## config.mk

```make
export PLATFORM = ihp-sg13g2
export DESIGN_NAME = game_tracker_flat
export DESIGN_NICKNAME = d
export VERILOG_FILES = /design/src/rtl/game_tracker_pkg.sv /design/src/rtl/game_tracker_if.sv /design/src/rtl/game_tracker_runner_advance.sv /design/src/rtl/game_tracker.sv /design/src/flat_wrapper.sv
export SDC_FILE = /design/constraint.sdc
export NUM_CORES = 1
export LEC_CHECK = 0
export ABC_CLOCK_PERIOD_IN_PS = 1850
export BUFFER_PORTS_ARGS = -buffer_cell sg13g2_buf_2
export CORE_MARGIN = 18
export CORE_UTILIZATION = 40
export CTS_BUF_LIST = sg13g2_buf_8
export DETAILED_ROUTE_END_ITERATION = 16
export PLACE_DENSITY_LB_ADDON = 0.12
export SYNTH_ARGS = -nofsm -noshare
export SYNTH_HDL_FRONTEND = slang
export SYNTH_HIERARCHICAL = 1
export SYNTH_SLANG_ARGS = --single-unit
```

## constraint.sdc

```tcl
create_clock -name clk -period 1.85 [get_ports clk]
set_input_delay 0.37 -clock clk [delete_from_list [all_inputs] [get_ports clk]]
set_output_delay 0.37 -clock clk [all_outputs]
set_load 0.05 [all_outputs]
```

## src/rtl/game_tracker_pkg.sv

```systemverilog
// Shared types and width helpers for the game tracker.
// Optional walk handling is enabled with GAME_TRACKER_WALK_EN.
package game_tracker_pkg;

  typedef enum logic [1:0] {
    EV_HIT  = 2'd0,
    EV_OUT  = 2'd1,
    EV_WALK = 2'd2,
    EV_RSVD = 2'd3
  } ev_type_e;

  typedef enum logic [1:0] {
    ST_PLAY   = 2'd0,
    ST_CHANGE = 2'd1,
    ST_OVER   = 2'd2
  } state_e;

  // Width holding 0..n_bases+1, the largest hit length and the largest run count.
  function automatic int unsigned len_w(input int unsigned n_bases);
    return $clog2(n_bases + 2);
  endfunction

  // Width of a counter that never reaches n (at least one bit).
  function automatic int unsigned cnt_w(input int unsigned n);
    return (n <= 2) ? 1 : $clog2(n);
  endfunction

endpackage

```

## src/rtl/game_tracker_if.sv

```systemverilog
// Play-event handshake between the play-input decoder (master) and the tracker (slave).
interface game_tracker_if #(
  parameter int unsigned N_BASES = 3
) ();

  logic                                         ev_valid;
  logic                                         ev_ready;
  game_tracker_pkg::ev_type_e                   ev_type;
  logic [game_tracker_pkg::len_w(N_BASES)-1:0]  ev_len;

  modport master (output ev_valid, ev_type, ev_len, input ev_ready);
  modport slave  (input ev_valid, ev_type, ev_len, output ev_ready);

endinterface

```

## src/rtl/game_tracker_runner_advance.sv

```systemverilog
// Combinational runner movement: next base occupancy, runs scored and illegal-event flag.
// WALK is only decoded when GAME_TRACKER_WALK_EN is defined.
module game_tracker_runner_advance
  import game_tracker_pkg::*;
#(
  parameter int unsigned N_BASES = 3
) (
  input  logic [N_BASES-1:0]          bases,
  input  ev_type_e                    ev_type,
  input  logic [len_w(N_BASES)-1:0]   ev_len,
  output logic [N_BASES-1:0]          next_bases,
  output logic [len_w(N_BASES)-1:0]   runs,
  output logic                        illegal
);

  localparam int unsigned LW = len_w(N_BASES);

`ifdef GAME_TRACKER_WALK_EN
  logic walk_found;
`endif

  always_comb begin
    next_bases = bases;
    runs       = '0;
    illegal    = 1'b0;
`ifdef GAME_TRACKER_WALK_EN
    walk_found = 1'b0;
`endif
    case (ev_type)
      EV_HIT: begin
        if (ev_len == '0 || int'(ev_len) > int'(N_BASES) + 1) begin
          illegal = 1'b1;
        end else if (int'(ev_len) == int'(N_BASES) + 1) begin
          // Home run clears the bases and scores the batter too.
          for (int i = 0; i < int'(N_BASES); i++) begin
            runs = runs + LW'(bases[i]);
          end
          runs       = runs + LW'(1);
          next_bases = '0;
        end else begin
          // Runners on the top k bases are pushed past home.
          for (int i = 0; i < int'(N_BASES); i++) begin
            if (i >= int'(N_BASES) - int'(ev_len)) begin
              runs = runs + LW'(bases[i]);
            end
          end
          next_bases = (bases << ev_len) | (N_BASES'(1) << (ev_len - LW'(1)));
        end
      end
      EV_OUT: begin
        runs = '0;
      end
`ifdef GAME_TRACKER_WALK_EN
      EV_WALK: begin
        // Forced advance fills the lowest empty base; loaded bases force one run in.
        for (int i = 0; i < int'(N_BASES); i++) begin
          if (!walk_found && !bases[i]) begin
            next_bases[i] = 1'b1;
            walk_found    = 1'b1;
          end
        end
        if (!walk_found) begin
          runs = LW'(1);
        end
      end
`endif
      default: begin
        illegal = 1'b1;
      end
    endcase
  end

endmodule

```

## src/rtl/game_tracker.sv

```systemverilog
// Game state tracker: bases, outs, half-innings and saturating scores from a play-event stream.
// Define GAME_TRACKER_WALK_EN to accept WALK events; otherwise they are rejected as illegal.
module game_tracker
  import game_tracker_pkg::*;
#(
  parameter int unsigned N_BASES         = 3,
  parameter int unsigned OUTS_PER_INNING = 3,
  parameter int unsigned INNINGS         = 9,
  parameter int unsigned SCORE_W         = 8,
  parameter int unsigned INN_W           = 5
) (
  input  logic                                clk,
  input  logic                                reset,
  game_tracker_if.slave                       ev,
  output logic [N_BASES-1:0]                  bases,
  output logic [cnt_w(OUTS_PER_INNING)-1:0]   outs,
  output logic [len_w(N_BASES)-1:0]           runs,
  output logic                                runs_valid,
  output logic [SCORE_W-1:0]                  score_away,
  output logic [SCORE_W-1:0]                  score_home,
  output logic [INN_W-1:0]                    half_inning,
  output logic                                game_over,
  output logic                                ev_err
);

  localparam int unsigned LW = len_w(N_BASES);
  localparam int unsigned OW = cnt_w(OUTS_PER_INNING);

  state_e               state;
  logic [N_BASES-1:0]   adv_bases;
  logic [LW-1:0]        adv_runs;
  logic                 adv_illegal;
  logic [SCORE_W:0]     score_sum;
  logic [SCORE_W-1:0]   score_sat;
  logic [INN_W-1:0]     half_next;
  logic                 last_out;
  logic                 game_end;

  game_tracker_runner_advance #(
    .N_BASES (N_BASES)
  ) u_advance (
    .bases      (bases),
    .ev_type    (ev.ev_type),
    .ev_len     (ev.ev_len),
    .next_bases (adv_bases),
    .runs       (adv_runs),
    .illegal    (adv_illegal)
  );

  // Batting team's score plus this event's runs, clamped at all-ones.
  always_comb begin
    score_sum = {1'b0, (half_inning[0] ? score_home : score_away)} + (SCORE_W+1)'(adv_runs);
    score_sat = score_sum[SCORE_W] ? '1 : score_sum[SCORE_W-1:0];
    half_next = (half_inning == '1) ? half_inning : half_inning + INN_W'(1);
    last_out  = (int'(outs) + 1 >= int'(OUTS_PER_INNING));
    // Regulation over, a top half about to start, and no tie.
    game_end  = (int'(half_inning) >= 2 * int'(INNINGS)) && !half_inning[0] &&
                (score_away != score_home);
  end

  always_ff @(posedge clk) begin
    if (reset) begin
      state       <= ST_PLAY;
      ev.ev_ready <= 1'b1;
      bases       <= '0;
      outs        <= '0;
      runs        <= '0;
      runs_valid  <= 1'b0;
      score_away  <= '0;
      score_home  <= '0;
      half_inning <= '0;
      game_over   <= 1'b0;
      ev_err      <= 1'b0;
    end else begin
      runs_valid <= 1'b0;
      ev_err     <= 1'b0;
      case (state)
        ST_PLAY: begin
          if (ev.ev_valid) begin
            if (adv_illegal) begin
              ev_err <= 1'b1;
            end else if (ev.ev_type == EV_OUT) begin
              runs       <= '0;
              runs_valid <= 1'b1;
              if (last_out) begin
                state       <= ST_CHANGE;
                ev.ev_ready <= 1'b0;
                bases       <= '0;
                outs        <= '0;
                half_inning <= half_next;
              end else begin
                outs <= outs + OW'(1);
              end
            end else begin
              bases      <= adv_bases;
              runs       <= adv_runs;
              runs_valid <= 1'b1;
              if (half_inning[0]) begin
                score_home <= score_sat;
              end else begin
                score_away <= score_sat;
              end
            end
          end
        end
        ST_CHANGE: begin
          if (game_end) begin
            state     <= ST_OVER;
            game_over <= 1'b1;
          end else begin
            state       <= ST_PLAY;
            ev.ev_ready <= 1'b1;
          end
        end
        default: begin
          state <= ST_OVER;
        end
      endcase
    end
  end

endmodule
```

## src/flat_wrapper.sv

```systemverilog
// flat-port wrapper written by rule: the top's interface ports become plain ports
module game_tracker_flat import game_tracker_pkg::*;
#(
  parameter int unsigned N_BASES         = 3,
  parameter int unsigned OUTS_PER_INNING = 3,
  parameter int unsigned INNINGS         = 9,
  parameter int unsigned SCORE_W         = 8,
  parameter int unsigned INN_W           = 5
)
  (clk, reset, bases, outs, runs, runs_valid, score_away, score_home, half_inning, game_over, ev_err, ev_ev_valid, ev_ev_type, ev_ev_len, ev_ev_ready);
  game_tracker_if #(.N_BASES(N_BASES)) ev_i ();
  input  logic clk;
  input  logic reset;
  output logic [N_BASES-1:0] bases;
  output logic [cnt_w(OUTS_PER_INNING)-1:0] outs;
  output logic [len_w(N_BASES)-1:0] runs;
  output logic runs_valid;
  output logic [SCORE_W-1:0] score_away;
  output logic [SCORE_W-1:0] score_home;
  output logic [INN_W-1:0] half_inning;
  output logic game_over;
  output logic ev_err;
  input wire logic [$bits(ev_i.ev_valid)-1:0] ev_ev_valid;
  input wire logic [$bits(ev_i.ev_type)-1:0] ev_ev_type;
  input wire logic [$bits(ev_i.ev_len)-1:0] ev_ev_len;
  output wire logic [$bits(ev_i.ev_ready)-1:0] ev_ev_ready;
  assign ev_i.ev_valid = ev_ev_valid;
  assign ev_i.ev_type = ev_ev_type;
  assign ev_i.ev_len = ev_ev_len;
  assign ev_ev_ready = ev_i.ev_ready;
  game_tracker #(.N_BASES(N_BASES), .OUTS_PER_INNING(OUTS_PER_INNING), .INNINGS(INNINGS), .SCORE_W(SCORE_W), .INN_W(INN_W)) u_core (.clk(clk), .reset(reset), .ev(ev_i), .bases(bases), .outs(outs), .runs(runs), .runs_valid(runs_valid), .score_away(score_away), .score_home(score_home), .half_inning(half_inning), .game_over(game_over), .ev_err(ev_err));
endmodule
```

==> summary.md, run 1 <==
| Metric | Value |
|---|---|
| Outcome | `finished clean` |
| WL per Instance | `21.7 um` |
| Area grow syn2layout | `26.0%` |
| Tap cell count | `0` |
| Crit-path max cell delay | `0.18 ns` |
| I/O Buffers | `40` |
| Max rail drop VDD | `3620 uV` |
| Tmin final | `1.80 ns` |
| Mapped Area | `4210 um^2` |
| Routed wl Metal3 | `3790 um` |
| Startpoint Class | `input port` |
| Chip Width | `139 um` |
| Gate Count Post-Synth | `283` |
| Setup WS pre-CTS | `-0.134 ns` |
| Critical Path Fanout Max | `7` |
| Hold crit path type | `flop to flop` |
| NumNets Final | `406` |
| Clock slew at reported path FFs | `0.03 ns` |
| Slowest CP cell | `a221oi_1` |
| Drt pass-1 iters | `4` |
| Final WS setup | `0.0471 ns` |
| Share of cells above drive strength 1 | `19.4%` |
| GRT overflow | `0` |
| Library cells used by synthesis | `36` |
| Vias in the first global route | `2241` |
| TritonCTS clock tree | `built` |
| WL Metal4 | `226 um` |
| TritonCTS Sinks | `35` |
| Tcrit/Tclk final | `97.5%` |
| Synth area leader | `dfrbpq_1` |
| Pwr dens | `329 nW/um^2` |
| CTS Hold Bufs | `0` |
| CP Capture Type | `flop` |
| Vias | `2264` |
| Max-Slew Margin vs Limit | `90.6%` |
| Drt via density | `5.62` |
| Actual slew at the worst max-slew pin | `0.236 ns` |
| Max-Cap Viols | `0` |
| Synthesized area per cell | `14.9 um^2` |
| Clock Tree Root | `buf_8` |
| Final core occ | `52.8%` |
| Io pins | `41` |
| Clk buf depth | `2` |
| Placed Cells | `380` |
| RSZ-0062 raised after global routing | `yes` |
| Critical path type | `input port to flop` |
| Yosys warns | `5` |
| Slew Viols, Final | `0` |
| Max-fanout violation count | `0` |
| Design Area, Final | `5310 um^2` |
| Die height | `139 um` |
| Top-area cell type share of the netlist area | `40.7%` |
| Final Total Pwr | `1.75 mW` |
| Worst-Skew Late Latency | `0.17 ns` |
| Critical Path AT | `1.86 ns` |
| Number of DRC markers in iteration 0 | `158` |
| Initial antenna violation count | `0` |
| H-tree depth | `3` |
| F_max | `555 MHz` |
| Crit path top cell by count | `buf_2` |
| Global-route wire length before repair | `13500 um` |
| Setup violators final | `0` |
| Seq/Total Area, Yosys | `40.7%` |
| Placed inst area | `4910 um^2` |
| Seq cells post-synth | `35` |
| Worst Skew | `0.00432 ns` |
| Total wire length | `8750 um` |
| Count leader, synth | `dfrbpq_1` |
| ANT cells | `0` |
| Top Metal Used | `Metal4` |
| Synth top cells by count | `35 x dfrbpq_1, 31 x nor2_1, 28 x a21oi_1` |
| CP required | `1.90 ns` |
| Metal2 WL | `4730 um` |
| Worst path cell trace | `buf_4, nor2_2, o21ai_1, a21oi_2, nor3_2, nor4_2, buf_2, a22oi_1, a221oi_1, buf_2, and4_1, nor3_1, a21o_1` |
| CTS Buf Count | `9` |
| Main synth FF type | `dfrbpq_1` |
| Site Rows | `26` |
| Largest net degree at the start of global routing | `9` |
| Crit path max-delay family | `compound AO/OA/AOI/OAI gates` |
| Initial Utilization | `41.9%` |
| Area contributors post-synth | `dfrbpq_1 41%, a21oi_1 6.0%, o21ai_1 5.8%` |
| Buf/Inv on CP | `3` |
| Setup TNS | `0 ns` |
| Total GRT Usage | `6.22%` |
| Leakage Power | `320 nW` |
| Residual DRC | `0` |
| Core area | `10000 um^2` |
| Final hold violation count | `0` |
| WHS | `0.294 ns` |
| DP HPWL | `6580 um` |
| Antenna viol nets, final | `0` |
| Flop2flop setup slack | `0.10 ns` |
| Die footprint | `19200 um^2` |
| GP Congestion | `0.481` |
| Finished Layout Cells | `403` |
-- report_power, final --
| group | total, mW | internal (mW) | switching (mW) |
|---|---|---|---|
| sequential | 1.04 | 1.03 | 0.00567 |
| combinational | 0.120 | 0.0420 | 0.0777 |
| clock | 0.590 | 0.368 | 0.221 |
| total | 1.75 | 1.44 | 0.305 |
-- worst paths after layout --
| kind | startpoint | end | depth (start not counted) |
|---|---|---|---|
| worst max register to register | u_core/bases[0] | u_core/score_home[6] | 12 |
| worst min register to register | u_core/runs[0] | u_core/runs[0] | 2 |
| worst min-delay path | u_core/runs[0] | u_core/runs[0] | 2 |
| worst max-delay path | ev_ev_len[0] | u_core/score_home[6] | 13 |
-- layout by cell type (no fill, tap or decap), types with 7 or more instances in the layout --
cell type and instances:
buf_2 42, buf_1 40, tiehi 35, dfrbpq_1 32
nor2_1 30, o21ai_1 27, a21oi_1 25, nand2_1 22
inv_1 15, nand3_1 14, xnor2_1 13, nor3_1 13
buf_8 11, and2_1 7
-- state kept, by name, summed over array words and instances, names as in the netlist --
| signal | count |
|---|---|
| u_core/score_away | 8 |
| u_core/score_home | 8 |
| u_core/half_inning | 5 |
| u_core/bases | 3 |
| u_core/runs | 3 |
| u_core/outs | 2 |
| u_core/state | 2 |
| u_core/ev.ev_ready | 1 |
| u_core/ev_err | 1 |
| u_core/game_over | 1 |
| u_core/runs_valid | 1 |
-- worst min-delay path, stage by stage (launching register included) --
cell and delay, ns:
dfrbpq_1 0.17, nand2_1 0.03, a21oi_1 0.05
-- repair_timing --
action,CTS,global route
endpoints found under the setup margin,0,18
setup buffers,0,7
gates resized for setup,0,19
hold endpoints to repair,0,0
-- metal layers --
layer   track usage, %  vias up
Metal1               -     1218
Metal2            15.4     1001
Metal5               0        -
Metal3            10.1       45
Metal4               0        0
-- final cells by class --
type / count / area (um^2)
inverter: 8 / 43.5
multi-input combinational: 222 / 2280
timing repair buffer: 87 / 762
fill: 598 / 4740
tie: 35 / 254
clock buffer: 9 / 212
sequential: 35 / 1720
clock inverter: 7 / 38.1
-- cell families after synthesis --
group,Yosys count,share of synthesized area [%]
AND/OR/NAND/NOR,128,27.6
AO/OA/AOI/OAI,70,16.3
flip-flops,35,40.7
buffers and inverters,25,6.46
XOR/XNOR,19,6.55
multiplexers,5,2.24
other,1,0.172
(Power assumes the default switching activity.)
==> run 2, diff against run 1 <==
--- a/config.mk
+++ b/config.mk
@@ -11,7 +11,7 @@
 export CORE_UTILIZATION = 40
 export CTS_BUF_LIST = sg13g2_buf_8
 export DETAILED_ROUTE_END_ITERATION = 16
-export PLACE_DENSITY_LB_ADDON = 0.12
+export PLACE_DENSITY = 0.71
 export SYNTH_ARGS = -nofsm -noshare
 export SYNTH_HDL_FRONTEND = slang
 export SYNTH_HIERARCHICAL = 1
==> summary.md, run 2 (same netlist as run 1, synthesis figures left out) <==
| Metric | Value |
|---|---|
| Outcome | `finished clean` |
| Clock Tree Root | `buf_8` |
| WL Metal4 | `187 um` |
| Final Total Pwr | `1.74 mW` |
| Area grow syn2layout | `26.6%` |
| Tcrit/Tclk final | `94.2%` |
| Crit-path max cell delay | `0.25 ns` |
| Setup violators final | `0` |
| Multi-input logic area | `2260 um^2` |
| Residual DRC | `0` |
| Clock slew at reported path FFs | `0.03 ns` |
| DP HPWL | `6800 um` |
| Vias in the first global route | `2153` |
| Drt pass-1 iters | `4` |
| Hold crit path type | `flop to flop` |
| Largest registers | `u_core/score_away (8), u_core/score_home (8), u_core/half_inning (5)` |
| Pwr dens | `327 nW/um^2` |
| Chip Width | `139 um` |
| Io pins | `41` |
| Final hold violation count | `0` |
| Metal2 WL | `4710 um` |
| Antenna viol nets, final | `0` |
| Max-fanout violation count | `0` |
| Initial antenna violation count | `0` |
| NumNets Final | `411` |
| F_max | `574 MHz` |
| Total GRT Usage | `6.19%` |
| Actual slew at the worst max-slew pin | `0.238 ns` |
| Max-Slew Margin vs Limit | `90.5%` |
| Routed wl Metal3 | `3500 um` |
| Startpoint Class | `input port` |
| WHS | `0.294 ns` |
| Worst-Skew Late Latency | `0.17 ns` |
| TritonCTS clock tree | `built` |
| I/O Buffers | `40` |
| Slew Viols, Final | `0` |
| Share of cells above drive strength 1 | `17.5%` |
| GP Congestion | `0.474` |
| Vias | `2229` |
| CTS Buf Count | `9` |
| Slowest CP cell | `and4_1` |
| Register area | `1720 um^2` |
| Worst path cell trace | `buf_8, nor2_2, xnor2_1, nand2_2, nor4_2, and2_1, a22oi_1, a221oi_1, and4_1, nor3_2, a21o_1` |
| Critical Path AT | `1.80 ns` |
| Top Metal Used | `Metal4` |
| WL per Instance | `20.7 um` |
| Die height | `139 um` |
| CP required | `1.90 ns` |
| Tap cell count | `0` |
| Critical Path Fanout Max | `6` |
| Total wire length | `8400 um` |
| ANT cells | `0` |
| Critical path type | `input port to flop` |
| Core area | `10000 um^2` |
| Initial Utilization | `41.9%` |
| Largest net degree at the start of global routing | `9` |
| Clk buf depth | `2` |
| Commonest non-fill, non-tap cells in the layout | `47 x buf_1, 40 x buf_2, 35 x tiehi, 33 x dfrbpq_1, 31 x nor2_1` |
| Drt via density | `5.49` |
| Die footprint | `19200 um^2` |
| Max-Cap Viols | `0` |
| TritonCTS Sinks | `35` |
| Max rail drop VDD | `4290 uV` |
| Fillers | `588` |
| CP Capture Type | `flop` |
| H-tree depth | `3` |
| Most common cell after layout, fill and taps aside | `buf_1` |
| Number of DRC markers in iteration 0 | `117` |
| Worst Skew | `0.00439 ns` |
| Site Rows | `26` |
| GRT overflow | `0` |
| Tmin final | `1.74 ns` |
| Leakage Power | `319 nW` |
| Global-route wire length before repair | `13300 um` |
-- run 2: changes by cell type in the layout (fill, tap and decap cells not counted), moves of 2 or more --
cell	previous run	this run
buf_4	3	0
a21oi_1	25	27
buf_2	42	40
a21oi_2	4	2
inv_1	15	13
buf_1	40	47
buf_8	11	14
-- run 2: worst max-delay path, delay by kind of cell --
kind	cells	cell delay (ns)
compound gates	3	0.43
xor+xnor	1	0.15
simple gates	6	0.79
buf+inv	1	0.06
-- run 2: worst paths after layout --
check | startpoint | end | slack [ns] | cells past startpoint
setup / recovery | ev_ev_len[0] | u_core/score_home[6] | 0.11 | 11
hold / removal | u_core/runs[0] | u_core/runs[0] | 0.29 | 2
setup reg to reg | u_core/bases[0] | u_core/score_home[6] | 0.11 | 11
hold reg to reg | u_core/runs[0] | u_core/runs[0] | 0.29 | 2
-- run 2: repair_timing --
action                                 4_1_cts  5_1_grt
gates resized for setup                      0       10
endpoints found under the hold margin        0        0
setup endpoints to repair                    0       16
hold buffers                                 0        0
setup buffers                                0        1
-- run 2: power by group --
group | total (mW) | internal [mW] | switching (mW)
clock | 0.582 | 0.365 | 0.217
sequential | 1.04 | 1.03 | 0.00594
combinational | 0.122 | 0.0463 | 0.0754
-- run 2: metrics by stage --
step / TNS (ns) / worst slack (ns) / util (%) / std cells / area, um^2
after floorplan: -0.0818 / -0.0409 / - / 317 / 4470
after global placement: -0.345 / -0.0434 / 49.9 / 391 / 5010
after detailed placement: -0.948 / -0.0967 / 49.9 / 391 / 5010
after CTS: 0 / 0.0861 / 52.2 / 405 / 5250
after global routing: -0.00676 / -0.00402 / 53.1 / 406 / 5330
final: 0 / 0.107 / 53.1 / 406 / 5330
-- run 2: cell type report --
type,count,share of cell area (%)
repair buffers,92,15.4
multi-input cells,222,42.3
inverters,8,0.817
tie cells,35,4.76
clock inverters,5,0.510
clock buffers,9,3.98
flip-flops and latches,35,32.2
-- run 2: layer usage --
metal   track usage, %  up-vias
Metal5               0        -
Metal4               0        0
Metal3            9.25       40
Metal2            16.4      961
Metal1               -     1228
==> run 3, diff against run 2 <==
--- a/config.mk
+++ b/config.mk
@@ -5,7 +5,7 @@
 export SDC_FILE = /design/constraint.sdc
 export NUM_CORES = 1
 export LEC_CHECK = 0
-export ABC_CLOCK_PERIOD_IN_PS = 1850
+export ABC_CLOCK_PERIOD_IN_PS = 1510
 export BUFFER_PORTS_ARGS = -buffer_cell sg13g2_buf_2
 export CORE_MARGIN = 18
 export CORE_UTILIZATION = 40
==> constraint.sdc (replaced) <==
create_clock -name clk -period 1.51 [get_ports clk]
set_input_delay 0.302 -clock clk [delete_from_list [all_inputs] [get_ports clk]]
set_output_delay 0.302 -clock clk [all_outputs]
set_load 0.05 [all_outputs]
==> summary.md, run 3 (same netlist as run 1, synthesis figures left out) <==
| Metric | Value |
|---|---|
| Tap cell count | `0` |
| WL per Instance | `20.6 um` |
| Hold crit path type | `flop to flop` |
| Setup WS pre-CTS | `-0.381 ns` |
| WHS | `0.302 ns` |
| Initial Utilization | `41.9%` |
| Core area | `10000 um^2` |
| Leakage Power | `307 nW` |
| Failing checks | `setup timing` |
| Startpoint Class | `flop` |
| Largest registers | `u_core/score_away (8), u_core/score_home (8), u_core/half_inning (5)` |
| GP Congestion | `0.475` |
| Final hold violation count | `0` |
| Critical path origin | `u_core/bases[0]` |
| Global-route wire length before repair | `13800 um` |
| Outcome | `finished with violations` |
| Tcrit/Tclk final | `114%` |
| Antenna viol nets, final | `0` |
| Clock Tree Root | `buf_8` |
| CP required | `1.56 ns` |
| Commonest non-fill, non-tap cells in the layout | `59 x buf_1, 46 x buf_2, 35 x tiehi, 32 x dfrbpq_1, 30 x nor2_1` |
| Pwr dens | `384 nW/um^2` |
| F_max | `582 MHz` |
| Final core occ | `56.1%` |
| H-tree depth | `3` |
| Flop2flop setup slack | `-0.21 ns` |
| Critical path type | `flop to flop` |
| Number of DRC markers in iteration 0 | `134` |
| TritonCTS Sinks | `35` |
| Worst hold endpoint | `u_core/runs[0]` |
| ANT cells | `0` |
| Max-Slew Margin vs Limit | `90.6%` |
| Area grow syn2layout | `33.8%` |
| Total wire length | `8800 um` |
| Final WS setup | `-0.207 ns` |
| Tmin final | `1.72 ns` |
| Worst flop-to-flop path startpoint | `u_core/bases[0]` |
| Setup violators final | `18` |
| Hold Path Origin | `u_core/runs[0]` |
| Residual DRC | `0` |
| Setup TNS | `-2.85 ns` |
| Placed Cells | `401` |
| Die height | `139 um` |
| RSZ-0062 raised after global routing | `yes` |
| Chip Width | `139 um` |
| Worst-Skew Late Latency | `0.17 ns` |
| Final Total Pwr | `2.16 mW` |
| Design Area, Final | `5640 um^2` |
| Worst Skew | `0.00537 ns` |
| CP Capture Type | `flop` |
| TritonCTS clock tree | `built` |
| Die footprint | `19200 um^2` |
| Max rail drop VDD | `4200 uV` |
| Total GRT Usage | `6.23%` |
| Io pins | `41` |
| Initial antenna violation count | `0` |
| I/O Buffers | `40` |
| Placed inst area | `5100 um^2` |
| Max-Cap Viols | `0` |
| Drt via density | `5.75` |
| DP HPWL | `6760 um` |
| Hold path depth | `2` |
| Share of cells above drive strength 1 | `21.7%` |
| Actual slew at the worst max-slew pin | `0.235 ns` |
| Clk buf depth | `2` |
| Critical Path AT | `1.77 ns` |
| Finished Layout Cells | `428` |
| Critical Path Fanout Max | `7` |
| Max-fanout violation count | `0` |
| GRT overflow | `0` |
| Vias | `2459` |
| Most common cell after layout, fill and taps aside | `buf_1` |
| Slew Viols, Final | `0` |
| Site Rows | `26` |
| R2R depth | `11` |
| Clock slew at reported path FFs | `0.03 ns` |
| Drt pass-1 iters | `4` |
| Largest net degree at the start of global routing | `9` |
| Vias in the first global route | `2295` |
| FF-to-FF End | `u_core/score_away[6]` |
| CTS Buf Count | `9` |
| NumNets Final | `431` |
## run 3: worst max path at each step
stage | depth (start not counted) | slack, ns | end
CTS | 12 | -0.19 | u_core/score_away[6]
global route | 12 | -0.35 | u_core/score_away[6]
floorplan | 12 | -0.31 | u_core/score_home[6]
global placement | 12 | -0.34 | u_core/score_away[6]
finish | 11 | -0.21 | u_core/score_away[6]
detailed placement | 12 | -0.38 | u_core/score_away[4]
## run 3: area by class of cell
class | instances | area (um^2)
Sequential cell | 35 | 1720
Timing Repair Buffer | 112 | 1050
Tie cell | 35 | 254
Inverter | 8 | 45.4
Clock buffer | 9 | 212
Multi-Input combinational cell | 222 | 2320
Clock inverter | 7 | 38.1
Fill cell | 561 | 4410
## run 3: power breakdown
part	internal [mW]	switching, mW
sequential	1.27	0.00708
clock	0.451	0.271
combinational	0.0698	0.0991
total	1.79	0.377
## run 3: metal layers
layer	wire length, um	GRT usage, %
Metal5	46	0
Metal4	368	0.0243
Metal3	3740	9.65
Metal2	4640	16.0
## run 3: repair_timing
action | in CTS | in global routing
setup buffers | 2 | 10
setup endpoints to repair | 17 | 22
gates resized for setup | 7 | 25
hold buffers | 0 | 0
pin swaps | 7 | 12
## run 3: worst max-delay path: stages, from the launching register on
cell and delay, ns:
dfrbpq_2 0.22, buf_2 0.10, buf_1 0.09, or2_2 0.10, a21oi_1 0.08, nor4_2 0.16
and2_1 0.12, a22oi_1 0.10, a221oi_1 0.24, and4_1 0.23, nor3_1 0.06, a21o_1 0.11
